**src/rtl/ball_motion_ctrl.sv**
```systemverilog
// ball_motion_ctrl: per-frame pong ball sequencer with wall/paddle bounces, goals and serve timing
module ball_motion_ctrl #(
  parameter int SCREEN_WIDTH     = 640,
  parameter int SCREEN_HEIGHT    = 480,
  parameter int BALL_WIDTH       = 6,
  parameter int BALL_HEIGHT      = 8,
  parameter int PADDLE_WIDTH     = 8,
  parameter int PADDLE_HEIGHT    = 64,
  parameter int LEFT_PADDLE_COL  = 32,
  parameter int RIGHT_PADDLE_COL = 608,
  parameter int SPEED            = 2,
  parameter int SERVE_FRAMES     = 60
) (
  input  logic        clk,
  input  logic        reset,
  input  logic        frame_tick,
  input  logic [11:0] left_paddle_row,
  input  logic [11:0] right_paddle_row,
  output logic [11:0] ball_center_row,
  output logic [11:0] ball_center_col,
  output logic        serving,
  output logic        left_score,
  output logic        right_score
);
  localparam logic [11:0] CR      = 12'(SCREEN_HEIGHT / 2);
  localparam logic [11:0] CC      = 12'(SCREEN_WIDTH / 2);
  localparam logic [11:0] SP      = 12'(SPEED);
  localparam logic [11:0] BH2     = 12'(BALL_HEIGHT / 2);
  localparam logic [11:0] BW2     = 12'(BALL_WIDTH / 2);
  localparam logic [11:0] HMAX    = 12'(SCREEN_HEIGHT - 1);
  localparam logic [11:0] WMAX    = 12'(SCREEN_WIDTH - 1);
  localparam logic [11:0] ROW_MAX = 12'(SCREEN_HEIGHT - 1 - BALL_HEIGHT / 2);
  localparam logic [11:0] FACE_R  = 12'(RIGHT_PADDLE_COL - PADDLE_WIDTH / 2);
  localparam logic [11:0] FACE_L  = 12'(LEFT_PADDLE_COL + PADDLE_WIDTH / 2);
  localparam logic [11:0] OVL     = 12'((PADDLE_HEIGHT + BALL_HEIGHT) / 2);
  localparam logic [11:0] SF_LAST = 12'(SERVE_FRAMES - 1);
  typedef enum logic [1:0] {SERVE, PLAY, SCORED} state_t;
  state_t      state;
  logic [11:0] serve_cnt, dl, dr, next_row, next_col;
  logic        dir_right, dir_down, bot, top, hit_r, hit_l, goal_l, goal_r;
  logic        next_dir_down, next_dir_right;
  always_comb begin
    dl             = ball_center_row >= left_paddle_row ? ball_center_row - left_paddle_row : left_paddle_row - ball_center_row;
    dr             = ball_center_row >= right_paddle_row ? ball_center_row - right_paddle_row : right_paddle_row - ball_center_row;
    bot            = dir_down && (ball_center_row + SP + BH2 >= HMAX);
    top            = !dir_down && (ball_center_row < SP + BH2);
    next_row       = bot ? ROW_MAX : top ? BH2 : dir_down ? ball_center_row + SP : ball_center_row - SP;
    next_dir_down  = bot ? 1'b0 : top ? 1'b1 : dir_down;
    // left-side tests are rearranged so nothing is subtracted from col
    hit_r          = dir_right && (ball_center_col + BW2 < FACE_R) && (ball_center_col + SP + BW2 >= FACE_R) && (dr <= OVL);
    hit_l          = !dir_right && (ball_center_col > FACE_L + BW2) && (ball_center_col <= FACE_L + SP + BW2) && (dl <= OVL);
    goal_l         = dir_right && !hit_r && (ball_center_col + SP + BW2 >= WMAX);
    goal_r         = !dir_right && !hit_l && (ball_center_col < SP + BW2);
    next_col       = hit_r ? FACE_R - BW2 : hit_l ? FACE_L + BW2 : dir_right ? ball_center_col + SP : ball_center_col - SP;
    next_dir_right = hit_r ? 1'b0 : hit_l ? 1'b1 : dir_right;
  end
  always_ff @(posedge clk) begin
    if (reset) begin
      state           <= SERVE;
      serve_cnt       <= '0;
      ball_center_row <= CR;
      ball_center_col <= CC;
      dir_right       <= 1'b1;
      dir_down        <= 1'b1;
      serving         <= 1'b1;
      left_score      <= 1'b0;
      right_score     <= 1'b0;
    end else begin
      left_score  <= 1'b0;
      right_score <= 1'b0;
      case (state)
        SERVE: if (frame_tick) begin
          if (serve_cnt == SF_LAST) begin
            serve_cnt <= '0;
            state     <= PLAY;
            serving   <= 1'b0;
          end else serve_cnt <= serve_cnt + 12'd1;
        end
        PLAY: if (frame_tick) begin
          if (goal_l || goal_r) begin
            state       <= SCORED;
            left_score  <= goal_l;
            right_score <= goal_r;
          end else begin
            ball_center_row <= next_row;
            ball_center_col <= next_col;
            dir_down        <= next_dir_down;
            dir_right       <= next_dir_right;
          end
        end
        SCORED: begin
          state           <= SERVE;
          serving         <= 1'b1;
          serve_cnt       <= '0;
          ball_center_row <= CR;
          ball_center_col <= CC;
          dir_right       <= left_score;
          dir_down        <= !dir_down;
        end
        default: state <= SERVE;
      endcase
    end
  end
endmodule

```
**config.mk**
```make
export PLATFORM = asap7
export DESIGN_NAME = ball_motion_ctrl
export DESIGN_NICKNAME = d
export VERILOG_FILES = /design/src/rtl/ball_motion_ctrl.sv
export SDC_FILE = /design/constraint.sdc
export NUM_CORES = 1
export LEC_CHECK = 0
export ABC_AREA = 1
export BUFFER_PORTS_ARGS = -buffer_cell BUFx2_ASAP7_75t_R
export CAP_MARGIN = 40
export CORE_ASPECT_RATIO = 1.2
export CORE_MARGIN = 1
export CORE_UTILIZATION = 60
export CORNER = TC
export DETAILED_ROUTE_END_ITERATION = 8
export GPL_TIMING_DRIVEN = 1
export PLACE_DENSITY = 0.83
export SLEW_MARGIN = 15
export SYNTH_ARGS = -nofsm -noshare
export SYNTH_HDL_FRONTEND = slang
export SYNTH_SLANG_ARGS = --single-unit
```
**constraint.sdc**
```tcl
# times in ps, capacitances in fF
create_clock -name clk -period 910 [get_ports clk]
set_clock_uncertainty 5 [all_clocks]
set_input_delay 45.5 -clock clk [delete_from_list [all_inputs] [get_ports clk]]
set_output_delay 45.5 -clock clk [all_outputs]
set_load 2 [all_outputs]
```
-- Word level (Yosys, flattened, before mapping)
Index checks and enable logic that the tools add are counted.
- word-level logic and storage cells: 108
- register bits: 43
- output and inout bits: 27
- bits of input ports: 27
- order comparisons: 12
- bitwise gates (word level): 3
- equal/unequal tests: 10
- add/subtract/negate cells: 12
- multiplexer cells: 35
- reductions and logical operators: 27
- operators with widths (cell ; count):
    2-to-1 mux 12 bit ; 14
    one-hot mux 12 bit (2 select lines) ; 3
    adder 12 x 2 -> 12 bit, second input constant ; 4
    subtractor 12 bit ; 4
    less-or-equal comparator 12 x 6 -> 1 bit, second input constant ; 3
    >= comparator 12 x 10 -> 1 bit, second input constant ; 2
    >= comparator 12 bit ; 2
    less-than comparator 12 x 3 -> 1 bit, second input constant ; 2
    subtractor 12 x 2 -> 12 bit, second input constant ; 2
    adder 12 x 1 -> 12 bit, second input constant ; 1
    adder 12 x 3 -> 12 bit, second input constant ; 1
    == test 12 x 6 -> 1 bit, second input constant ; 1
    >= comparator 12 x 9 -> 1 bit, second input constant ; 1
    greater-than comparator 12 x 6 -> 1 bit, second input constant ; 1
    logical AND 1 bit ; 12
    less-than comparator 12 x 10 -> 1 bit, second input constant ; 1
    AND reduction 4 bit ; 3
    2-to-1 mux 1 bit ; 10
    inequality test 2 bit, second input constant ; 5
    2-to-1 mux 2 bit ; 4
    inequality test 3 bit, second input constant ; 2
    one-hot mux 1 bit (2 select lines) ; 3
    AND reduction 3 bit ; 2
    zero test 1 bit ; 4
    9 further kinds ; 12

-- Logic depth before layout (Yosys ltp)
Gate-level depths: netlist (run 1).
- word-level depth: 12
- gate-level depth with buffers: 19
- mapped depth without buffers: 17

-- Worst setup path before layout (run 1)
No wires, ideal clock.
- kind: register to register
- start: reg ball_center_row[7]
- end: reg dir_right
- setup slack: 466.9 ps
- clock period less this slack: 443.1 ps
- library setup time: 20.3 ps
- data required time: 884.7 ps
- arrival: 417.8 ps
- buffers on the path: 1
- stages on the path, launching flop included: 16
- cell sequence: DFFHQNx1 XOR2x2 NAND2x1 NOR2x1 NAND3x1 NAND2x2 BUFx4f NAND2x1 OAI21x1 XOR2x2 OAI21x1 INVx1 NOR2x1 NOR2x1 AOI21x1 NAND2x2
- longest elaborated chain between the ends: 10
- elaborated cells on any way between the ends: 26
- those cells by class: 4 x add/sub; 4 x order compare; 2 x eq/ne; 6 x mux; 10 x reduce/logical
- ends and longest elaborated chain (item ; line ; source):
    from (decl) ; 19 ; output logic [11:0] ball_center_row,
    from (signal assigned) ; 85 ; ball_center_row <= next_row;
    subtractor 12 bit (tied with other cells) ; 44 ; dr = ball_center_row >= right_paddle_row ? ball_center_row - right_paddle_row : right_paddle_row - ball_center ...
    2-to-1 mux 12 bit (on tied branches) ; 44, 43 ;
    less-or-equal comparator 12 x 6 -> 1 bit (on tied branches) ; 50, 51 ;
    logical AND 1 bit (on tied branches) ; 50, 51 ;
    zero test 1 bit (on tied branches) ; 52, 53 ;
    logical AND 1 bit (on tied branches) (2 in series) ; 52, 53 ;
    logical OR 1 bit ; 80 ; if (goal_l || goal_r) begin
    inequality test 2 bit (no source line) ; - ;
    AND reduction 4 bit (no source line) ; - ;
    to (signal assigned) ; 88 ; dir_right <= next_dir_right;
    to (signal assigned) ; 97 ; dir_right <= left_score;
    to (decl) ; 40 ; logic dir_right, dir_down, bot, top, hit_r, hit_l, goal_l, goal_r;
Several ways; a longest one is shown, not always the timed one. The select of a mux whose other input is x is not followed.
A chain may end at the register's enable or synchronous reset.

-- Worst setup path after layout (run 1)
- start: reg ball_center_col[1]
- end: reg ball_center_col[3]
- longest elaborated chain between the ends: 11
- elaborated cells on any way between the ends: 31
- those cells by class: 4 x add/sub; 6 x order compare; 1 x eq/ne; 6 x mux; 14 x reduce/logical
- ends and longest elaborated chain (item ; line ; source):
    from (decl) ; 20 ; output logic [11:0] ball_center_col,
    from (signal assigned) ; 86 ; ball_center_col <= next_col;
    adder 12 x 2 -> 12 bit (on tied branches) ; 50, 52, 54 ;
    adder 12 x 2 -> 12 bit / less-than comparator 12 x 10 -> 1 bit (equally long branches) ; 50, 52 ;
    >= comparator 12 x 10 -> 1 bit / logical AND 1 bit (equally long branches) ; 50 ; hit_r = dir_right && (ball_center_col + BW2 < FACE_R) && (ball_center_col + SP + BW2 >= FACE_R) && (dr <= OVL) ...
    logical AND 1 bit (2 in series) ; 50 ;
    zero test 1 bit ; 52 ; goal_l = dir_right && !hit_r && (ball_center_col + SP + BW2 >= WMAX);
    logical AND 1 bit (2 in series) ; 52 ;
    logical OR 1 bit ; 80 ;
    inequality test 2 bit (no source line) ; - ;
    AND reduction 3 bit (no source line) ; - ;
Several ways; a longest one is shown, not always the timed one. The select of a mux whose other input is x is not followed.

==> flow_summary.yaml, run 1 <==
route:
  vias: 7832
  vias_per_cell: 7.153
  post-route-drc-count: 0
  dr_wl_m4_um: 131
  wl_m2_um: 731
  dr.pass1.iters: 4
  antenna_left: 0
  wl_um: 2005
  first_iter_violations: 89
  wl_m3_um: 1099
  avgRoutedWirePerCell_um: 1.831
status:
  status: "complete, no violations"
finish:
  diodes: 0
  final_common_cell: "INVx1"
  fillCellCount: 930
  finalNetCount: 1017
  final_layout_size_suffix_gt1_share_pct: 20.79
  stdcell_area_um2: 106.4
  syn_to_final_growth_pct: 4.782
  layout_common_cells: "INVx1 (135), NOR2x1 (130), NAND2x1 (119), OAI21x1 (97), AOI21x1 (89)"
yosys:
  ys.flop_type: "DFFHQNx1"
  synth_area_per_cell_um2: 0.1050
  synth-seq-cells: 43
  synth_cell_types: 37
  netlist_area_um2: 101.5
  yosysSeqAreaShare_pct: 12.35
  synth_nets: 994
  synthArstFlopShare_pct: 0
  yosysWarnings: 1
  syn_inst: 967
timing:
  setup_violations: 0
  setup_tns_ps: 0
  worstMarginPinSlew_ps: 169.4
  period_minus_slack_ps: 569.1
  whs_ps: 7.653
  rsz0062_at_grt: "false"
  fin_crit_sh_pct: 62.54
  fmax_mhz: 1757
  finalHoldViolations: 0
  report.final.slew_viol_count: 0
  slew_headroom_pct: 47.06
clock_network:
  cts_tree: "built"
  cts_buffers: 5
  clkTransAtPathRegs_ps: 28
  cts_resized: 0
  cts_root_buf: "BUFx4"
  h-tree-depth: 2
  cts_buffer_depth: 2
  hold_buffers: 0
  clk_latency_ps: 58
  cts_num_sinks: 43
  post-cts-setup-buffer-count: 0
setup_path:
  worstPathCellList: "NOR2x2, NAND2x2, NOR2x2, NAND2x1, NAND2x2, INVx2, OAI21x1, OAI21x1, AND2x2, OAI21x1, AOI21x1, NOR2x1, NAND2x1, INVx2, AO21x1, AOI21x1"
  path_class: "flop to flop"
  start_kind: "flop"
  critPathSlowestCell: "DFFHQNx1"
  cp_data_arrival_time_ps: 607
  crit_path_end_kind: "flop"
  cp_common_cell: "OAI21x1"
  critPathMaxStageDelay_ps: 105
  cp.required_ps: 948
  crit_path_max_fanout: 15
placed_design:
  hpwl_um: 1675
  gp_congestion: 0.5789
  io_buffers: 53
  place_area_um2: 104.9
power:
  powerDensity_nw_per_um2: 1415
  leakage_nw: 98.18
  power_w: 0.0001506
  peakVddDrop_v: 0.0009775
floorplan:
  fp.dieW_um: 13.88
  dieArea_um2: 225.5
  die_h_um: 16.25
  start_util_pct: 61.15
  coreArea_um2: 166.0
  rows: 52
  io_pins: 54
grt:
  globalRouteTotalUtil_pct: 10.84
  grt_max_degree: 19
  grt_pass1_wl_um: 3278
  grt.overflow.total: 0
  grt_pass1_vias: 7291
flow_run:
  max-cap-violations: 0
worst_hold_path:
  holdCritPathClass: "input pin to flop"
cell usage after synthesis (4+ instances only):
master | number | area share (%)
XOR2x2 | 38 | 6.0
NOR3x1 | 9 | 1.4
AOI21x1 | 89 | 10
NOR2x1 | 130 | 11
NAND2x1 | 119 | 10
BUFx6f | 7 | 1.0
BUFx2 | 15 | 1.1
AND5x1 | 7 | 0.80
INVx1 | 135 | 5.8
BUFx4f | 6 | 0.69
AOI211x1 | 6 | 1.0
AO21x1 | 64 | 5.5
NOR2x2 | 8 | 1.1
XNOR2x2 | 9 | 1.4
AND4x1 | 7 | 0.70
OR3x1 | 16 | 1.4
NAND2x2 | 7 | 1.0
OA21x2 | 30 | 3.0
OA211x2 | 4 | 0.46
AND3x1 | 36 | 3.1
INVx2 | 8 | 0.46
OAI21x1 | 97 | 11
AND2x2 | 32 | 2.8
BUFx3 | 10 | 0.86
NAND3x1 | 19 | 3.0
DFFHQNx1 | 43 | 12
power breakdown:
group | switching, W | total, W | internal, W
clock | 0.0000208 | 0.0000534 | 0.0000326
combinational | 0.0000260 | 0.0000413 | 0.0000153
sequential | 0.000000159 | 0.0000559 | 0.0000557
flip-flops by register name, summed over array words and instances, names as in the netlist:
register         flops
dir_down             1
right_score          1
state                2
serve_cnt           12
ball_center_row     12
dir_right            1
left_score           1
ball_center_col     12
serving              1
cell families (layout without fill, tap and decap cells):
group | after synthesis | after routing | synth area share [%]
xor gates and xnor gates | 48 | 48 | 7.596
buffers and inverters | 183 | 207 | 10.05
and+or+nand+nor | 398 | 398 | 37.81
DFF | 43 | 43 | 12.35
AOI/OAI and AO/OA | 295 | 295 | 32.19
through the flow:
step	instances	util, %	worst slack [ps]
6_report	1095	64.08	340.9
5_1_grt	1095	64.08	313.4
4_1_cts	1095	64.08	343.9
3_5_place_dp	1087	63.17	350.4
3_3_place_gp	1086	63.08	353.6
2_1_floorplan	967	-	466.9
worst max-delay path: cells and delay by family, from the launching register on:
family,cells,cell delay [ps]
AO/OA/AOI/OAI,6,118
buffers and inverters,2,66
flip-flops,1,104
AND/OR/NAND/NOR,8,254
path summary, 6_finish.rpt:
path                      start            endpoint  slack, ps  cells past startpoint
min                  frame_tick          left_score          8                      2
min reg2reg             serving             serving         47                      1
max          ball_center_col[1]  ball_center_col[3]        341                     16
max reg2reg  ball_center_col[1]  ball_center_col[3]        341                     16
layer usage:
| metal | up-vias | share of wire [%] | track usage, % |
|---|---|---|---|
| M7 | - | 0 | 0 |
| M6 | 0 | 0 | 0 |
| M5 | 2 | 2.1 | 1.735 |
| M4 | 41 | 6.5 | 1.034 |
| M3 | 368 | 55 | 25.62 |
| M2 | 4225 | 36 | 23.23 |
| M1 | 3196 | - | - |
layout make-up:
type                       count  area [um2]  area share [%]
clock buffer                   7       1.385           1.302
clock inverter                 1      0.1166          0.1096
inverter                     145       6.517           6.126
multi-input combinational    741       78.79           74.06
sequential                    43       12.54           11.79
tap                          104       3.033           2.850
timing repair buffer          54       4.010           3.769
Note: power is estimated with default switching activity, not from simulation.
==> run 2, diff against run 1 <==
CORE_UTILIZATION = 56   (was 60)
PLACE_DENSITY = 0.82   (was 0.83)
clock period = 505 ps   (was 910 ps; I/O delays follow)
==> flow_summary.yaml, run 2 (same netlist as run 1, synthesis figures left out) <==
clock_network:
  h-tree-depth: 2
  cts_resized: 0
  cts_tree: "built"
  cts_num_sinks: 43
  cts_root_buf: "BUFx4"
  cts_buffer_depth: 2
  cts_buffers: 5
  clk_latency_ps: 58
  post-cts-setup-buffer-count: 0
  clkTransAtPathRegs_ps: 27
finish:
  ff_latch_area_um2: 12.54
  reg_top3: "ball_center_col x12, ball_center_row x12, serve_cnt x12"
  fillCellCount: 970
  diodes: 0
  final_layout_size_suffix_gt1_share_pct: 23.34
  multiInputGateArea_um2: 78.79
  stdcell_area_um2: 108.7
  final_common_cell: "INVx1"
  syn_to_final_growth_pct: 7.022
  finalNetCount: 1050
  layout_common_cells: "INVx1 (135), NOR2x1 (130), NAND2x1 (119), OAI21x1 (97), AOI21x1 (89)"
timing:
  setup_violations: 0
  period_minus_slack_ps: 484.6
  setup_tns_ps: 0
  report.final.slew_viol_count: 0
  slew_headroom_pct: 64.39
  worstMarginPinSlew_ps: 113.9
  rsz0062_at_grt: "false"
  finalHoldViolations: 0
  fin_crit_sh_pct: 95.95
  whs_ps: 4.636
  fmax_mhz: 2064
placed_design:
  hpwl_um: 1767
  gp_congestion: 0.6044
  place_area_um2: 107.9
  io_buffers: 53
route:
  wl_um: 2068
  post-route-drc-count: 0
  antenna_left: 0
  vias_per_cell: 7.123
  avgRoutedWirePerCell_um: 1.827
  first_iter_violations: 96
  vias: 8063
  dr.pass1.iters: 4
power:
  swShare_pct: 35.08
  leakage_nw: 103.4
  p_switching_w: 0.00008124
  p_comb_share_pct: 32.6
  power_frac_clock_pct: 24.0
  powerDensity_nw_per_um2: 2131
  p_seq_share_pct: 43.5
  peakVddDrop_v: 0.001245
  internal_power_w: 0.0001503
setup_path:
  rrSetupSlack_ps: 20
  cp_data_arrival_time_ps: 525
  path_class: "flop to flop"
  start_kind: "flop"
  crit_path_max_fanout: 9
  crit_path_end_kind: "flop"
  cp.required_ps: 546
worst_hold_path:
  holdCritPathClass: "input pin to flop"
grt:
  grt_max_degree: 19
  globalRouteTotalUtil_pct: 10.50
  grt.overflow.total: 0
  grt_pass1_wl_um: 3399
  grt_pass1_vias: 7444
floorplan:
  die_h_um: 16.75
  io_pins: 54
  dieArea_um2: 239.4
  start_util_pct: 56.81
  coreArea_um2: 178.7
  fp.dieW_um: 14.29
  rows: 54
status:
  status: "complete, no violations"
flow_run:
  max-cap-violations: 0
run 2: worst paths after layout:
path / startpoint / depth (start not counted) / end
worst min register to register: serving / 1 / serving
worst max-delay path: ball_center_row[7] / 16 / dir_right
worst min-delay path: frame_tick / 3 / left_score
worst max register to register: ball_center_row[7] / 16 / dir_right
run 2: worst max-delay path: stages (launching register included):
cell      delay [ps]
DFFHQNx1          90
XOR2x2            53
NAND2x1           29
NOR2x1            33
NAND2x1           27
NOR2x1            27
NOR2x2            34
NOR2x1            23
OAI21x1           17
NAND2x1           12
NAND2x1           15
NOR2x1            18
NAND2x1           16
NOR2x1            14
NOR2x1            19
AOI21x1           22
NAND2x2           12
run 2: per-layer routing:
| layer | vias to the layer above | global-route usage [%] | share of wire (%) | wire (um) |
|---|---|---|---|---|
| M1 | 3263 | - | - | - |
| M2 | 4338 | 22.37 | 35 | 721 |
| M3 | 409 | 24.56 | 55 | 1136 |
| M4 | 53 | 1.269 | 7.8 | 161 |
| M5 | 0 | 1.863 | 2.4 | 49 |
| M6 | 0 | 0 | 0 | 0 |
| M7 | - | 0 | 0 | 0 |
run 2: layout make-up:
| class | instances | share of cell area (%) |
|---|---|---|
| clock inverters | 2 | 0.1342 |
| repair buffers | 87 | 6.387 |
| clock buffers | 6 | 0.5367 |
| multi-input cells | 741 | 72.51 |
| well taps | 108 | 2.898 |
| flip-flops and latches | 43 | 11.54 |
| inverters | 145 | 5.998 |
run 2: per-stage QoR:
step	total power, W	setup slack [ps]	utilization (%)	cells
detailed placement	0.0001801	22.62	60.35	1123
global placement	0.0001796	30.61	60.35	1123
floorplan	0.0001680	61.88	-	967
global route	0.0002385	2.133	60.80	1132
CTS	0.0002313	22.67	60.80	1132
finish	0.0002316	20.43	60.80	1132
run 2: power by group through the flow:
stage | combinational, W | clock [W] | sequential, W
floorplan | 0.0000629 | 0 | 0.000105
global route | 0.0000789 | 0.0000588 | 0.000101
finish | 0.0000754 | 0.0000555 | 0.000101
detailed placement | 0.0000750 | 0 | 0.000105
global placement | 0.0000745 | 0 | 0.000105
CTS | 0.0000753 | 0.0000552 | 0.000101
run 2: what timing repair did:
item,in CTS,in global routing
hold endpoints to repair,2,0
hold buffers,1,0
setup endpoints to repair,0,0
==> run 3, diff against run 2 <==
PLACE_DENSITY = unset   (was 0.82)
PLACE_DENSITY_LB_ADDON = 0.15   (was unset)
==> flow_summary.yaml, run 3 (same netlist as run 1, synthesis figures left out) <==
finish:
  syn_to_final_growth_pct: 6.964
  finalNetCount: 1049
  diodes: 0
  stdcell_count: 1130
  utilization_pct: 60.77
  final_common_cell: "INVx1"
  layout_common_cells: "INVx1 (135), NOR2x1 (130), NAND2x1 (119), OAI21x1 (97), AOI21x1 (89)"
  final_layout_size_suffix_gt1_share_pct: 23.19
  reg_top3: "ball_center_col x12, ball_center_row x12, serve_cnt x12"
setup_path:
  start_kind: "flop"
  cp.required_ps: 543
  cp_data_arrival_time_ps: 508
  path_class: "flop to flop"
  crit_path_end_kind: "flop"
  crit_path_max_fanout: 10
timing:
  rsz0062_at_grt: "false"
  setup_tns_ps: 0
  period_minus_slack_ps: 469.6
  worstMarginPinSlew_ps: 119.6
  fmax_mhz: 2129
  slew_headroom_pct: 62.64
  report.final.slew_viol_count: 0
  setup_violations: 0
  finalHoldViolations: 0
  whs_ps: 4.259
  fin_crit_sh_pct: 92.99
clock_network:
  clkTransAtPathRegs_ps: 27
  cts_root_buf: "BUFx4"
  h-tree-depth: 2
  cts_num_sinks: 43
  cts_buffers: 5
  cts_tree: "built"
  cts_resized: 0
  post-cts-setup-buffer-count: 0
  clk_latency_ps: 58
  hold_buffers: 1
  cts_buffer_depth: 2
route:
  post-route-drc-count: 0
  first_iter_violations: 62
  dr.pass1.iters: 4
  wl_um: 2100
  vias_per_cell: 6.854
  vias: 7745
  antenna_left: 0
  avgRoutedWirePerCell_um: 1.858
flow_run:
  max-cap-violations: 0
placed_design:
  dp.cells: 1122
  gp_congestion: 0.5940
  hpwl_um: 1811
  io_buffers: 53
grt:
  grt.overflow.total: 0
  grt_pass1_wl_um: 3420
  grt_pass1_vias: 7311
  grt_max_degree: 19
  globalRouteTotalUtil_pct: 10.65
status:
  status: "complete, no violations"
floorplan:
  io_pins: 54
  fp.dieW_um: 14.29
  dieArea_um2: 239.4
  die_h_um: 16.75
  start_util_pct: 56.81
  rows: 54
  coreArea_um2: 178.7
power:
  leakage_nw: 103.3
  peakVddDrop_v: 0.001466
  powerDensity_nw_per_um2: 2185
worst_hold_path:
  holdCritPathClass: "input pin to flop"
## run 3: worst paths after layout
check                                         from  endpoint  slack, ps  cells after the start
worst max-delay path            ball_center_col[3]  dir_down         35                     16
worst min-delay path                         reset  state[0]          4                      2
worst max register to register  ball_center_col[3]  dir_down         35                     16
worst min register to register             serving   serving         48                      1
## run 3: layout make-up
| class | count | area (um2) |
|---|---|---|
| Clock buffer | 6 | 0.7144 |
| Clock inverter | 1 | 0.1021 |
| Fill cell | 1105 | 70.12 |
| Inverter | 145 | 6.517 |
| Multi-Input combinational cell | 741 | 78.79 |
| Sequential cell | 43 | 12.54 |
| Tap cell | 108 | 3.149 |
| Timing Repair Buffer | 86 | 6.794 |
## run 3: critical path, cell delays in order, from the launching register on
cell and delay [ps]:
DFFHQNx1 92, NOR2x2 39, NAND2x2 29, NOR2x2 17
NAND2x1 20, NAND2x2 17, INVx2 15, OAI21x1 16
OAI21x1 20, AND2x2 25, OAI21x1 11, AOI21x1 22
NOR2x1 22, AOI21x1 25, BUFx3 39, NOR3x1 18
OAI21x1 17
## run 3: metrics by stage
| stage | worst slack, ps | area [um2] | total power, W |
|---|---|---|---|
| after floorplan | 61.88 | 101.5 | 0.0001680 |
| after global placement | 39.47 | 107.7 | 0.0001802 |
| after detailed placement | 38.24 | 107.7 | 0.0001801 |
| after CTS | 35.84 | 108.6 | 0.0002375 |
| after global routing | 15.25 | 108.6 | 0.0002433 |
| final | 35.40 | 108.6 | 0.0002373 |
## run 3: report_power, final
| part | switching [W] | internal, W |
|---|---|---|
| Clock | 0.0000339 | 0.0000276 |
| Combinational | 0.0000470 | 0.0000280 |
| Sequential | 0.000000280 | 0.000100 |
| Total | 0.0000812 | 0.000156 |
## run 3: metal layers
metal  vias up  global-route usage (%)  wire (um)
M1        3260                       -          -
M2        4143                   23.10        776
M3         303                   24.96       1153
M4          39                   1.090        124
M5           0                   1.573         45
M6           0                       0          0
M7           -                       0          0
